<file path="src/rtl/set_time_ctrl.sv">
// set_time_ctrl: sequences a user edit of a 6-digit BCD time (HHMMSS) and commits it.
// Optional inactivity abort in EDIT is enabled by defining SET_TIME_TIMEOUT_EN.
module set_time_ctrl #(
    parameter int BLINK_DIV = 25_000_000,
    parameter int TIMEOUT   = 500_000_000
) (
    input  logic        clk,
    input  logic        reset,
    input  logic        btn_mode,
    input  logic        btn_next,
    input  logic        btn_inc,
    input  logic        btn_dec,
    input  logic [23:0] time_in,
    output logic [23:0] edit_time,
    output logic [2:0]  cursor,
    output logic        blank,
    output logic        editing,
    output logic        load,
    output logic [23:0] time_out
);

    localparam int BW = (BLINK_DIV > 1) ? $clog2(BLINK_DIV) : 1;
    localparam logic [BW-1:0] BLINK_LAST = BW'(BLINK_DIV - 1);

    typedef enum logic [1:0] {
        IDLE   = 2'd0,
        EDIT   = 2'd1,
        COMMIT = 2'd2
    } state_t;

    state_t state;
    state_t state_nx;

    logic [BW-1:0] blink_cnt;
    logic [BW-1:0] blink_cnt_nx;

    logic [23:0] edit_nx;
    logic [23:0] time_out_nx;
    logic [2:0]  cursor_nx;
    logic        blank_nx;
    logic        editing_nx;
    logic        load_nx;

    logic        do_next;
    logic        do_inc;
    logic        do_dec;
    logic        accepted;
    logic        timeout_hit;

    logic [3:0]  dig;
    logic [3:0]  dig_max;
    logic [3:0]  dig_new;
    logic [23:0] edited;

    // Any button press while editing counts as user activity
    assign accepted = (state == EDIT) &&
                      (btn_mode || btn_next || btn_inc || btn_dec);

`ifdef SET_TIME_TIMEOUT_EN
    localparam int TW = (TIMEOUT > 1) ? $clog2(TIMEOUT) : 1;
    localparam logic [TW-1:0] IDLE_LAST = TW'(TIMEOUT - 1);

    logic [TW-1:0] idle_cnt;

    // A button in the same cycle as the last idle count keeps the edit alive
    assign timeout_hit = (state == EDIT) && !accepted &&
                         (idle_cnt == IDLE_LAST);

    // Inactivity counter: zero outside EDIT, restarts on every accepted button
    always_ff @(posedge clk) begin
        if (reset) begin
            idle_cnt <= '0;
        end else if (state != EDIT || accepted || timeout_hit) begin
            idle_cnt <= '0;
        end else begin
            idle_cnt <= idle_cnt + 1'b1;
        end
    end
`else
    // No inactivity abort in this build; TIMEOUT has no effect
    assign timeout_hit = 1'b0 && (TIMEOUT > 0);
`endif

    // One action per cycle in EDIT: mode beats next beats inc beats dec
    always_comb begin
        do_next = 1'b0;
        do_inc  = 1'b0;
        do_dec  = 1'b0;
        if (state == EDIT && !btn_mode) begin
            if (btn_next) begin
                do_next = 1'b1;
            end else if (btn_inc) begin
                do_inc = 1'b1;
            end else if (btn_dec) begin
                do_dec = 1'b1;
            end
        end
    end

    // Select the cursor digit and its legal upper bound
    always_comb begin
        dig     = edit_time[3:0];
        dig_max = 4'd9;
        case (cursor)
            3'd5: begin
                dig     = edit_time[23:20];
                dig_max = 4'd2;
            end
            3'd4: begin
                dig     = edit_time[19:16];
                dig_max = (edit_time[23:20] == 4'd2) ? 4'd3 : 4'd9;
            end
            3'd3: begin
                dig     = edit_time[15:12];
                dig_max = 4'd5;
            end
            3'd2: begin
                dig     = edit_time[11:8];
                dig_max = 4'd9;
            end
            3'd1: begin
                dig     = edit_time[7:4];
                dig_max = 4'd5;
            end
            default: begin
                dig     = edit_time[3:0];
                dig_max = 4'd9;
            end
        endcase
    end

    // Wrap the selected digit within its range, then clamp hours to 23
    always_comb begin
        dig_new = dig;
        if (do_inc) begin
            dig_new = (dig >= dig_max) ? 4'd0 : dig + 4'd1;
        end else if (do_dec) begin
            dig_new = (dig == 4'd0 || dig > dig_max) ? dig_max : dig - 4'd1;
        end

        edited = edit_time;
        case (cursor)
            3'd5:    edited[23:20] = dig_new;
            3'd4:    edited[19:16] = dig_new;
            3'd3:    edited[15:12] = dig_new;
            3'd2:    edited[11:8]  = dig_new;
            3'd1:    edited[7:4]   = dig_new;
            default: edited[3:0]   = dig_new;
        endcase

        if (edited[23:20] == 4'd2 && edited[19:16] > 4'd3) begin
            edited[19:16] = 4'd3;
        end
    end

    // State register
    always_ff @(posedge clk) begin
        if (reset) begin
            state <= IDLE;
        end else begin
            state <= state_nx;
        end
    end

    // Next-state logic
    always_comb begin
        state_nx = state;
        case (state)
            IDLE: begin
                if (btn_mode) begin
                    state_nx = EDIT;
                end
            end
            EDIT: begin
                if (btn_mode) begin
                    state_nx = COMMIT;
                end else if (timeout_hit) begin
                    state_nx = IDLE;
                end
            end
            COMMIT: begin
                state_nx = IDLE;
            end
            default: begin
                state_nx = IDLE;
            end
        endcase
    end

    // Next values for every registered output
    always_comb begin
        edit_nx      = edit_time;
        cursor_nx    = cursor;
        blink_cnt_nx = blink_cnt;
        blank_nx     = blank;
        time_out_nx  = time_out;
        editing_nx   = (state_nx == EDIT);
        load_nx      = (state_nx == COMMIT);

        case (state)
            IDLE: begin
                if (btn_mode) begin
                    edit_nx      = time_in;
                    cursor_nx    = 3'd5;
                    blink_cnt_nx = '0;
                    blank_nx     = 1'b0;
                end
            end
            EDIT: begin
                if (btn_mode) begin
                    time_out_nx = edit_time;
                end else if (do_next) begin
                    cursor_nx = (cursor == 3'd0) ? 3'd5 : cursor - 3'd1;
                end else if (do_inc || do_dec) begin
                    edit_nx = edited;
                end

                if (accepted) begin
                    blink_cnt_nx = '0;
                    blank_nx     = 1'b0;
                end else if (blink_cnt == BLINK_LAST) begin
                    blink_cnt_nx = '0;
                    blank_nx     = ~blank;
                end else begin
                    blink_cnt_nx = blink_cnt + 1'b1;
                end
            end
            default: begin
            end
        endcase

        if (state_nx != EDIT) begin
            blank_nx = 1'b0;
        end
    end

    // Output and blink registers
    always_ff @(posedge clk) begin
        if (reset) begin
            edit_time <= '0;
            cursor    <= 3'd5;
            blink_cnt <= '0;
            blank     <= 1'b0;
            editing   <= 1'b0;
            load      <= 1'b0;
            time_out  <= '0;
        end else begin
            edit_time <= edit_nx;
            cursor    <= cursor_nx;
            blink_cnt <= blink_cnt_nx;
            blank     <= blank_nx;
            editing   <= editing_nx;
            load      <= load_nx;
            time_out  <= time_out_nx;
        end
    end

endmodule
</file>
<file path="config.mk">
export PLATFORM = asap7
export DESIGN_NAME = set_time_ctrl
export DESIGN_NICKNAME = d
export VERILOG_FILES = /design/src/rtl/set_time_ctrl.sv
export SDC_FILE = /design/constraint.sdc
export NUM_CORES = 1
export LEC_CHECK = 0
export ABC_AREA = 1
export BUFFER_PORTS_ARGS = -buffer_cell BUFx4_ASAP7_75t_R
export CAP_MARGIN = 20
export CELL_PAD_IN_SITES_DETAIL_PLACEMENT = 1
export CELL_PAD_IN_SITES_GLOBAL_PLACEMENT = 2
export CORE_MARGIN = 1
export CORE_UTILIZATION = 37
export CORNER = BC
export DETAILED_ROUTE_END_ITERATION = 16
export PLACE_DENSITY = 0.83
export SLEW_MARGIN = 10
export SYNTH_ARGS = -nofsm -noshare
export SYNTH_HDL_FRONTEND = slang
export SYNTH_SLANG_ARGS = --single-unit
</file>
<file path="constraint.sdc">
# times in ps, capacitances in fF
create_clock -name clk -period 490 [get_ports clk]
set_input_delay 24.5 -clock clk [delete_from_list [all_inputs] [get_ports clk]]
set_output_delay 24.5 -clock clk [all_outputs]
set_load 3 [all_outputs]
</file>
==> results of run 1 <==
==> cell type report <==
| cell class | instances | area [um^2] |
|---|---|---|
| clock buffers | 9 | 0.9185 |
| repair buffers | 101 | 9.842 |
| inverters | 120 | 5.424 |
| well taps | 104 | 3.033 |
| fillers | 1312 | 111.9 |
| clock inverters | 7 | 1.196 |
| multi-input cells | 398 | 42.49 |
| flip-flops and latches | 79 | 23.04 |
==> worst max-delay path, cell delays in order (launching register included) <==
cell and delay [ps]:
DFFHQNx1 80, NAND2x2 34, NOR2x2 35, AOI21x1 36
AND2x2 25, INVx1 15, NAND2x1 13, AOI21x1 13
AOI21x1 26, OAI21x1 19, NAND2x1 17, AOI21x1 12
OAI21x1 14, AOI21x1 16, NAND3x2 18, OR2x2 21
NAND2x1 8, AOI21x1 9
==> power by group through the flow <==
stage	logic [mW]	registers (mW)	clock network, mW
after floorplan	0.201	0.287	0
after CTS	0.255	0.281	0.170
final	0.254	0.281	0.168
after global placement	0.249	0.291	0
after global routing	0.266	0.282	0.177
after detailed placement	0.251	0.291	0
==> layout by cell type, fill, tap and decap left out, drive strengths merged, types with 29 or more instances in the layout <==
cell type    n
AND3        33
AO21        29
AOI21       47
BUF        110
DFFHQN      79
INV        125
NAND2       77
NOR2        55
OA211       38
OAI21       32
==> path summary, 6_finish.rpt <==
kind              slack, ps       endpoint
setup / recovery         61  edit_time[19]
hold / removal            5  edit_time[20]
setup reg to reg         61  edit_time[19]
hold reg to reg          43   edit_time[2]
==> metal layers <==
layer | up-vias | share of wire [%] | routed length [um] | global-route usage (%)
M6 | 0 | 0 | 0 | 0
M2 | 3054 | 42 | 752 | 20.06
M3 | 234 | 48 | 865 | 16.97
M7 | - | 0 | 0 | 0
M4 | 43 | 6.6 | 119 | 1.710
M5 | 0 | 3.0 | 54 | 2.477
M1 | 2220 | - | - | -
==> registers in the layout (all words and copies together), names as in the netlist <==
register and flops:
blink_cnt 25, edit_time 24, time_out 24, cursor 3, blank 1, editing 1, state 1
==> cell families (layout without fill, tap and decap cells) <==
family | after synthesis | count (layout)
buf+inv | 150 | 237
xor+xnor | 6 | 6
simple gates | 213 | 213
compound gates | 179 | 179
flops | 79 | 79
==> metrics by stage <==
step / area, um^2 / hold WS (ps) / setup slack, ps / std cells
6_report: 85.93 / 4.668 / 61.22 / 818
2_1_floorplan: 73.92 / 29.01 / 134.7 / 627
5_1_grt: 85.93 / 2.708 / 42.78 / 818
3_3_place_gp: 82.80 / 42.12 / 72.73 / 788
4_1_cts: 85.93 / 2.219 / 64.51 / 818
3_5_place_dp: 82.80 / 41.81 / 65.28 / 788
==> what timing repair did <==
action | 4_1_cts | 5_1_grt
hold buffers | 14 | 0
setup buffers | 0 | 0
endpoints found under the hold margin | 14 | 0
==> results by group, run 1 <==
Placed design
  – Routability-driven placement congestion ratio: 0.5607
  – PortBufs: 83
  – Post-DP HPWL: 1393 um

Status
  – Outcome: completed

Clocking
  – Htree depth: 3
  – Clock root buffer: BUFx4
  – Total CTS buffers: 9
  – CTS tree: done
  – Worst-case clock buffer depth: 2
  – Clk sinks: 79
  – Clk slew on worst S/H paths: 22 ps
  – Number of gates resized after cts: 0
  – Clock latency on the worst-skew pair: 51 ps

Setup path
  – CP endpoint kind: flip-flop
  – Worst Path Required: 530 ps
  – CP Max Fanout: 14
  – Crit Path Class: flip-flop to flip-flop
  – FF-to-FF Start: cursor[1]
  – Start point of the critical path: cursor[1]
  – FF-to-FF path depth: 17
  – Worst setup SP type: flip-flop
  – Crit path DAT: 469 ps

Detailed routing
  – DR vias/cell: 6.786
  – Routed WL: 1791 um
  – Via count: 5551
  – Drt wl/cell: 2.189 um
  – Total iterations of the first detailed-routing run: 3
  – Initial DRC count: 99
  – Routed Antenna Nets: 0
  – DRC viols: 0

Global route
  – Gr usage total: 8.494%
  – Vias in the first global route: 5533
  – Grt ovf: 0
  – Largest net degree at the start of global routing: 50
  – First-pass GRT wire length: 2857 um

Finish
  – Area Growth Syn to Fin: 16.25%
  – Nets@finish: 739
  – Antenna fix cells: 0
  – Layout cell share with drive strength beyond 1: 29.13%
  – Final core occ: 43.43%

Hold path
  – Tightest Hold Check Type: input pin to flip-flop
  – WHS Path Cells: 4
  – Min-delay src: time_in[20]

Pwr
  – Design Power: 703.1 uW
  – Logic gate share of total power: 36.1%
  – Peak supply drop: 2.121 mV
  – Clk pwr share: 23.9%
  – Psw: 278.2 uW
  – PwrDens: 8181 mW/mm^2
  – Pleak: 52.15 nW
  – Net switching fraction of the power: 39.57%
  – Pint: 424.8 uW
  – Seq pwr share: 40.0%

Logic synthesis
  – Mapped Area: 73.92 um^2
  – Post-Syn Nets: 657
  – Post-synthesis cell count: 627
  – XOR/XNOR share of the synthesized area: 1.321%
  – Most common cell in the synthesized netlist: INVx1
  – Synth warnings: 1
  – Post-synthesis adder-cell area fraction: 0%
  – Compound-Gate Fraction of Synth Area: 28.40%
  – Count of different cell masters after synthesis: 38
  – Post-synth ARST share: 0%
  – Synth area leaders: DFFHQNx1 (31%), NAND2x1 (8.8%), AOI21x1 (7.4%)
  – Top cell type's share of synthesized area: 31.16%
  – Synth area leader: DFFHQNx1
  – Seq/Total Area, Yosys: 31.16%
  – List of most frequent post-synthesis cells: INVx1 (116), DFFHQNx1 (79), NAND2x1 (74)
  – Seq cells post-synth: 79
  – Main combinational cell family by area after synthesis: compound AO/OA/AOI/OAI gates
  – Most common flop cell mapped by yosys: DFFHQNx1
  – Average size of a mapped cell: 0.1179 um^2
  – Simple-Gate Fraction of Synth Area: 27.75%

Floorplan
  – Chip height: 16.13 um
  – Core footprint: 197.9 um^2
  – Area of the die: 260.3 um^2
  – Starting Density: 37.36%
  – Ports: 84
  – Die X: 16.13 um
  – # rows: 52

STA
  – Slew Limit Headroom: 47.93%
  – Fin crit period: 428.8 ps
  – Hold Fails Final Rpt: 0
  – RSZ-0062 raised after global routing: false
  – Fin. max-slew vios: 0
  – Setup TNS: 0 ps
  – Measured slew at the worst slew-check pin: 166.6 ps
  – Tcrit/Tclk final: 87.51%
  – # setup viols final: 0
  – Clock Skew: 5.261 ps
  – Fmax: 2332 MHz

Job
  – Max-Cap Viols: 0
No activity file was read; power rests on OpenSTA's default activity.
==> run 2, diff against run 1 <==
PLACE_DENSITY = default   (was 0.83)
PLACE_DENSITY_LB_ADDON = 0.1   (was default)
==> results by group, run 2 (synthesized netlist as in run 1, its figures left out) <==
STA
  – # setup viols final: 0
  – Hold Fails Final Rpt: 0
  – Fmax: 2409 MHz
  – Setup TNS: 0 ps
  – Measured slew at the worst slew-check pin: 158.6 ps
  – Clock Skew: 3.942 ps
  – Tcrit/Tclk final: 84.71%
  – Fin crit period: 415.1 ps
  – Slew Limit Headroom: 50.45%
  – RSZ-0062 raised after global routing: false
  – Fin. max-slew vios: 0

Pwr
  – Peak supply drop: 1.712 mV
  – Pleak: 52.05 nW
  – PwrDens: 8040 mW/mm^2

Job
  – Max-Cap Viols: 0

Setup path
  – Most used cell, CP: NAND2x1
  – Crit Path Class: flip-flop to flip-flop
  – Crit path DAT: 455 ps
  – Slowest CP cell: DFFHQNx1
  – RR Endpoint: edit_time[19]
  – Crit path to: edit_time[19]
  – Worst setup SP type: flip-flop
  – FF-to-FF Start: cursor[1]
  – CP endpoint kind: flip-flop
  – Start point of the critical path: cursor[1]
  – FF-to-FF path depth: 19
  – Slowest stage delay, CP: 84 ps
  – Worst Path Required: 530 ps
  – CP Max Fanout: 12
  – Worst path cell trace: NAND2x2 > NOR2x1 > NAND2x1 > NAND2x1 > NOR2x1 > AOI21x1 > XNOR2x2 > NAND2x1 > NOR2x1 > OAI21x1 > NAND2x1 > INVx1 > OAI21x1 > AOI21x1 > AOI21x1 > OAI21x1 > OR2x2 > NAND2x1 > AOI21x1
  – Reg2Reg Setup Slack: 75 ps

Detailed routing
  – Drt wl/cell: 2.259 um
  – DR vias/cell: 6.778
  – Total iterations of the first detailed-routing run: 4
  – Routed WL: 1848 um
  – Routed Antenna Nets: 0
  – Via count: 5544
  – DRC viols: 0
  – Initial DRC count: 71

Clocking
  – Worst-case clock buffer depth: 2
  – CTS tree: done
  – Clock latency on the worst-skew pair: 50 ps
  – Htree depth: 3
  – Total CTS buffers: 9
  – Clk slew on worst S/H paths: 21 ps
  – Clk sinks: 79
  – Clock root buffer: BUFx4
  – Post-CTS setup buffer count: 0

Floorplan
  – Core footprint: 197.9 um^2
  – Chip height: 16.13 um
  – Ports: 84
  – Starting Density: 37.36%
  – Die X: 16.13 um
  – Area of the die: 260.3 um^2
  – # rows: 52

Finish
  – Area Growth Syn to Fin: 15.78%
  – Largest Register: blink_cnt
  – Nets@finish: 740
  – Max reg flops: 25
  – Layout cell share with drive strength beyond 1: 29.13%
  – Most common cell after layout, fill and taps aside: INVx1
  – Fillers: 1339
  – Most frequent cells in the layout: INVx1 (116), BUFx4 (92), DFFHQNx1 (79), NAND2x1 (74), NOR2x1 (52)
  – Top Registers: blink_cnt: 25 flops, edit_time: 24 flops, time_out: 24 flops
  – Final core occ: 43.25%
  – Antenna fix cells: 0

Global route
  – Grt M2 use: 19.31%
  – Busiest layer in global routing: M2
  – Largest net degree at the start of global routing: 50
  – Grt ovf: 0
  – First-pass GRT wire length: 2862 um
  – Vias in the first global route: 5385
  – M4 Usage GRT: 1.785%
  – Gr usage total: 8.689%
  – GR Util M3: 18.36%

Hold path
  – Tightest Hold Check Type: input pin to flip-flop

Status
  – Outcome: completed

Placed design
  – Routability-driven placement congestion ratio: 0.5746
  – PortBufs: 83
  – Post-DP HPWL: 1432 um
[run 2: changes by cell type in the layout (fill, tap and decap cells not counted)]
| cell | delta |
|---|---|
| INVx6 | +1 |
| INVx5 | -2 |
| BUFx3 | +1 |
| CKINVDCx6p67 | -1 |
| INVx8 | -1 |
| INVx3 | +2 |
[run 2: worst max-delay path, delay by kind of cell, from the launching register on]
| kind | cells | cell delay, ps |
|---|---|---|
| buf+inv | 1 | 10 |
| xor+xnor | 1 | 30 |
| compound gates | 7 | 103 |
| simple gates | 10 | 173 |
| flops | 1 | 84 |
[run 2: how the worst min path moves through the flow]
stage               endpoint  slack [ps]  cells after the start         start
2_1_floorplan  edit_time[18]          29                      2   time_in[18]
6_report       edit_time[22]           3                      2         reset
4_1_cts        edit_time[22]           2                      2         reset
3_3_place_gp    edit_time[2]          42                      1  edit_time[2]
5_1_grt        edit_time[22]         0.9                      2         reset
3_5_place_dp    edit_time[0]          42                      1  edit_time[0]
[run 2: area by class of cell]
cell class              count  area (um^2)  share of cell area, %
multi-input cells         398        42.49                  49.64
flip-flops and latches     79        23.04                  26.92
repair buffers            102        9.929                  11.60
inverters                 120        5.424                  6.337
well taps                 104        3.033                  3.543
clock buffers               9       0.9185                  1.073
clock inverters             6       0.7582                 0.8859
[run 2: per-stage QoR]
stage | total power [mW] | worst slack, ps | hold slack [ps] | area [um^2] | instances
6_report | 0.6881 | 74.90 | 2.689 | 85.58 | 818
3_3_place_gp | 0.5421 | 81.19 | 42.02 | 82.89 | 789
2_1_floorplan | 0.4884 | 134.7 | 29.01 | 73.92 | 627
3_5_place_dp | 0.5435 | 75.48 | 42.12 | 82.89 | 789
4_1_cts | 0.6919 | 75.92 | 2.443 | 85.58 | 818
5_1_grt | 0.7104 | 57.38 | 0.9435 | 85.58 | 818
[run 2: what timing repair did]
item | CTS | global route
resized for setup | 0 | 0
hold buffers | 14 | 0
hold endpoints to repair | 14 | 0
[run 2: report_power, final]
group / switching [mW] / internal, mW
logic: 0.152 / 0.102
registers: 0.0157 / 0.265
clock network: 0.0996 / 0.0529
[run 2: routing by layer]
layer / vias to the layer above / share of wire, % / wire length (um)
M6: 0 / 0 / 0
M2: 3049 / 41 / 762
M7: - / 0 / 0
M3: 219 / 51 / 937
M4: 54 / 5.2 / 96
M5: 0 / 2.8 / 51
M1: 2222 / - / -
==> run 3, diff against run 2 <==
clock period = 383 ps   (was 490 ps; I/O delays follow)
==> results by group, run 3 (synthesized netlist as in run 1, its figures left out) <==
Status
  – Outcome: completed

Setup path
  – Crit Path Class: flip-flop to flip-flop
  – CP endpoint kind: flip-flop
  – Worst Path Required: 423 ps
  – Worst setup SP type: flip-flop
  – Crit path DAT: 409 ps
  – Worst path cell trace: BUFx3 > NAND2x2 > OAI21x1 > BUFx6f > OA21x2 > NAND2x1 > NOR2x1 > AND2x2 > NAND2x2 > OAI21x1 > NAND2x1 > AOI21x1 > OAI21x1 > AOI21x1 > NAND3x2 > OR2x2 > NAND2x1 > AOI21x1
  – Slowest stage delay, CP: 51 ps
  – CP Max Fanout: 5
  – Slowest CP cell: DFFHQNx2

Global route
  – Gr usage total: 8.816%
  – Vias in the first global route: 5567
  – First-pass GRT wire length: 2904 um
  – Grt ovf: 0
  – Largest net degree at the start of global routing: 50

Clocking
  – Clk slew on worst S/H paths: 21 ps
  – CTS tree: done
  – Worst-case clock buffer depth: 2
  – Clk sinks: 79
  – Clock root buffer: BUFx4
  – Htree depth: 3
  – Clock latency on the worst-skew pair: 49 ps
  – Total CTS buffers: 9

STA
  – Worst Hold Slack: 4.279 ps
  – Setup ws final: 14.32 ps
  – Tcrit/Tclk final: 96.26%
  – Measured slew at the worst slew-check pin: 169.0 ps
  – # setup viols final: 0
  – Setup TNS: 0 ps
  – Fin crit period: 368.7 ps
  – Fmax: 2712 MHz
  – Fin. max-slew vios: 0
  – Hold Fails Final Rpt: 0
  – Slew Limit Headroom: 47.17%
  – Clock Skew: 3.641 ps
  – RSZ-0062 raised after global routing: false

Finish
  – Layout cell share with drive strength beyond 1: 30.63%
  – Most common cell after layout, fill and taps aside: INVx1
  – Largest Register: blink_cnt
  – Antenna fix cells: 0
  – Area Growth Syn to Fin: 17.85%
  – Max reg flops: 25
  – Top Registers: blink_cnt: 25 flops, edit_time: 24 flops, time_out: 24 flops
  – Nets@finish: 753
  – Most frequent cells in the layout: INVx1 (116), BUFx4 (92), DFFHQNx1 (78), NAND2x1 (74), NOR2x1 (52)

Detailed routing
  – DRC viols: 0
  – Routed WL: 1877 um
  – Routed Antenna Nets: 0
  – Initial DRC count: 75
  – Total iterations of the first detailed-routing run: 2
  – DR vias/cell: 6.829
  – Drt wl/cell: 2.256 um
  – Via count: 5682

Pwr
  – Peak supply drop: 2.857 mV
  – Pleak: 54.06 nW
  – PwrDens: 10660 mW/mm^2

Placed design
  – Routability-driven placement congestion ratio: 0.5649
  – PortBufs: 83
  – Setup WS pre-CTS: 5.858 ps
  – Post-DP HPWL: 1467 um

Floorplan
  – Ports: 84
  – Starting Density: 37.36%
  – Core footprint: 197.9 um^2
  – Chip height: 16.13 um
  – Die X: 16.13 um
  – # rows: 52
  – Area of the die: 260.3 um^2

Hold path
  – Tightest Hold Check Type: input pin to flip-flop

Job
  – Max-Cap Viols: 0
-- run 3: cell count changes in the layout (fill, tap and decap cells not counted), sizes merged --
| cell | delta |
|---|---|
| BUF | +18 |
| INV | -3 |
| CKINVDC | -1 |
-- run 3: power by group --
| group | switching [mW] | leakage [nW] | internal (mW) |
|---|---|---|---|
| registers | 0.0175 | 12.9 | 0.340 |
| logic | 0.199 | 39.5 | 0.134 |
| clock network | 0.121 | 1.63 | 0.117 |
-- run 3: final timing paths --
path | from | cells after the start | slack, ps | end
max reg2reg | cursor[1] | 18 | 14 | edit_time[18]
min reg2reg | edit_time[9] | 1 | 43 | edit_time[9]
max | cursor[1] | 18 | 14 | edit_time[18]
min | time_in[9] | 4 | 4 | edit_time[9]
-- run 3: final cells by class --
class,instances,area (um^2)
fillers,1346,110.8
multi-input cells,398,42.49
flip-flops and latches,79,23.05
repair buffers,115,11.12
inverters,120,5.424
well taps,104,3.033
clock buffers,14,1.779
clock inverters,2,0.2187
-- run 3: per-layer routing --
metal / up-vias / wire (um) / part of all wire (%) / GRT usage, %
M1: 2250 / - / - / -
M2: 3147 / 761 / 41 / 19.03
M3: 227 / 967 / 52 / 19.20
M4: 58 / 96 / 5.1 / 1.785
M5: 0 / 52 / 2.8 / 2.430
M6: 0 / 0 / 0 / 0
M7: - / 0 / 0 / 0
-- run 3: stage by stage --
| stage | cell area, um^2 | cells | power (mW) | util [%] |
|---|---|---|---|---|
| global route | 87.12 | 832 | 0.9563 | 44.02 |
| floorplan | 73.92 | 627 | 0.6248 | - |
| detailed placement | 83.65 | 797 | 0.6995 | 42.27 |
| finish | 87.12 | 832 | 0.9290 | 44.02 |
| CTS | 86.96 | 831 | 0.9335 | 43.94 |
| global placement | 83.65 | 797 | 0.6969 | 42.27 |
-- run 3: critical path: cells and delay by family (launching register included) --
kind,cells,cell delay (ps)
simple gates,9,154
buf+inv,2,42
flops,1,51
compound gates,7,109
-- run 3: repair_timing --
action                                  CTS  global route
endpoints found under the setup margin    0             4
resized for setup                         0             1
setup buffers                             0             1
hold buffers                             18             0
endpoints found under the hold margin    19             0
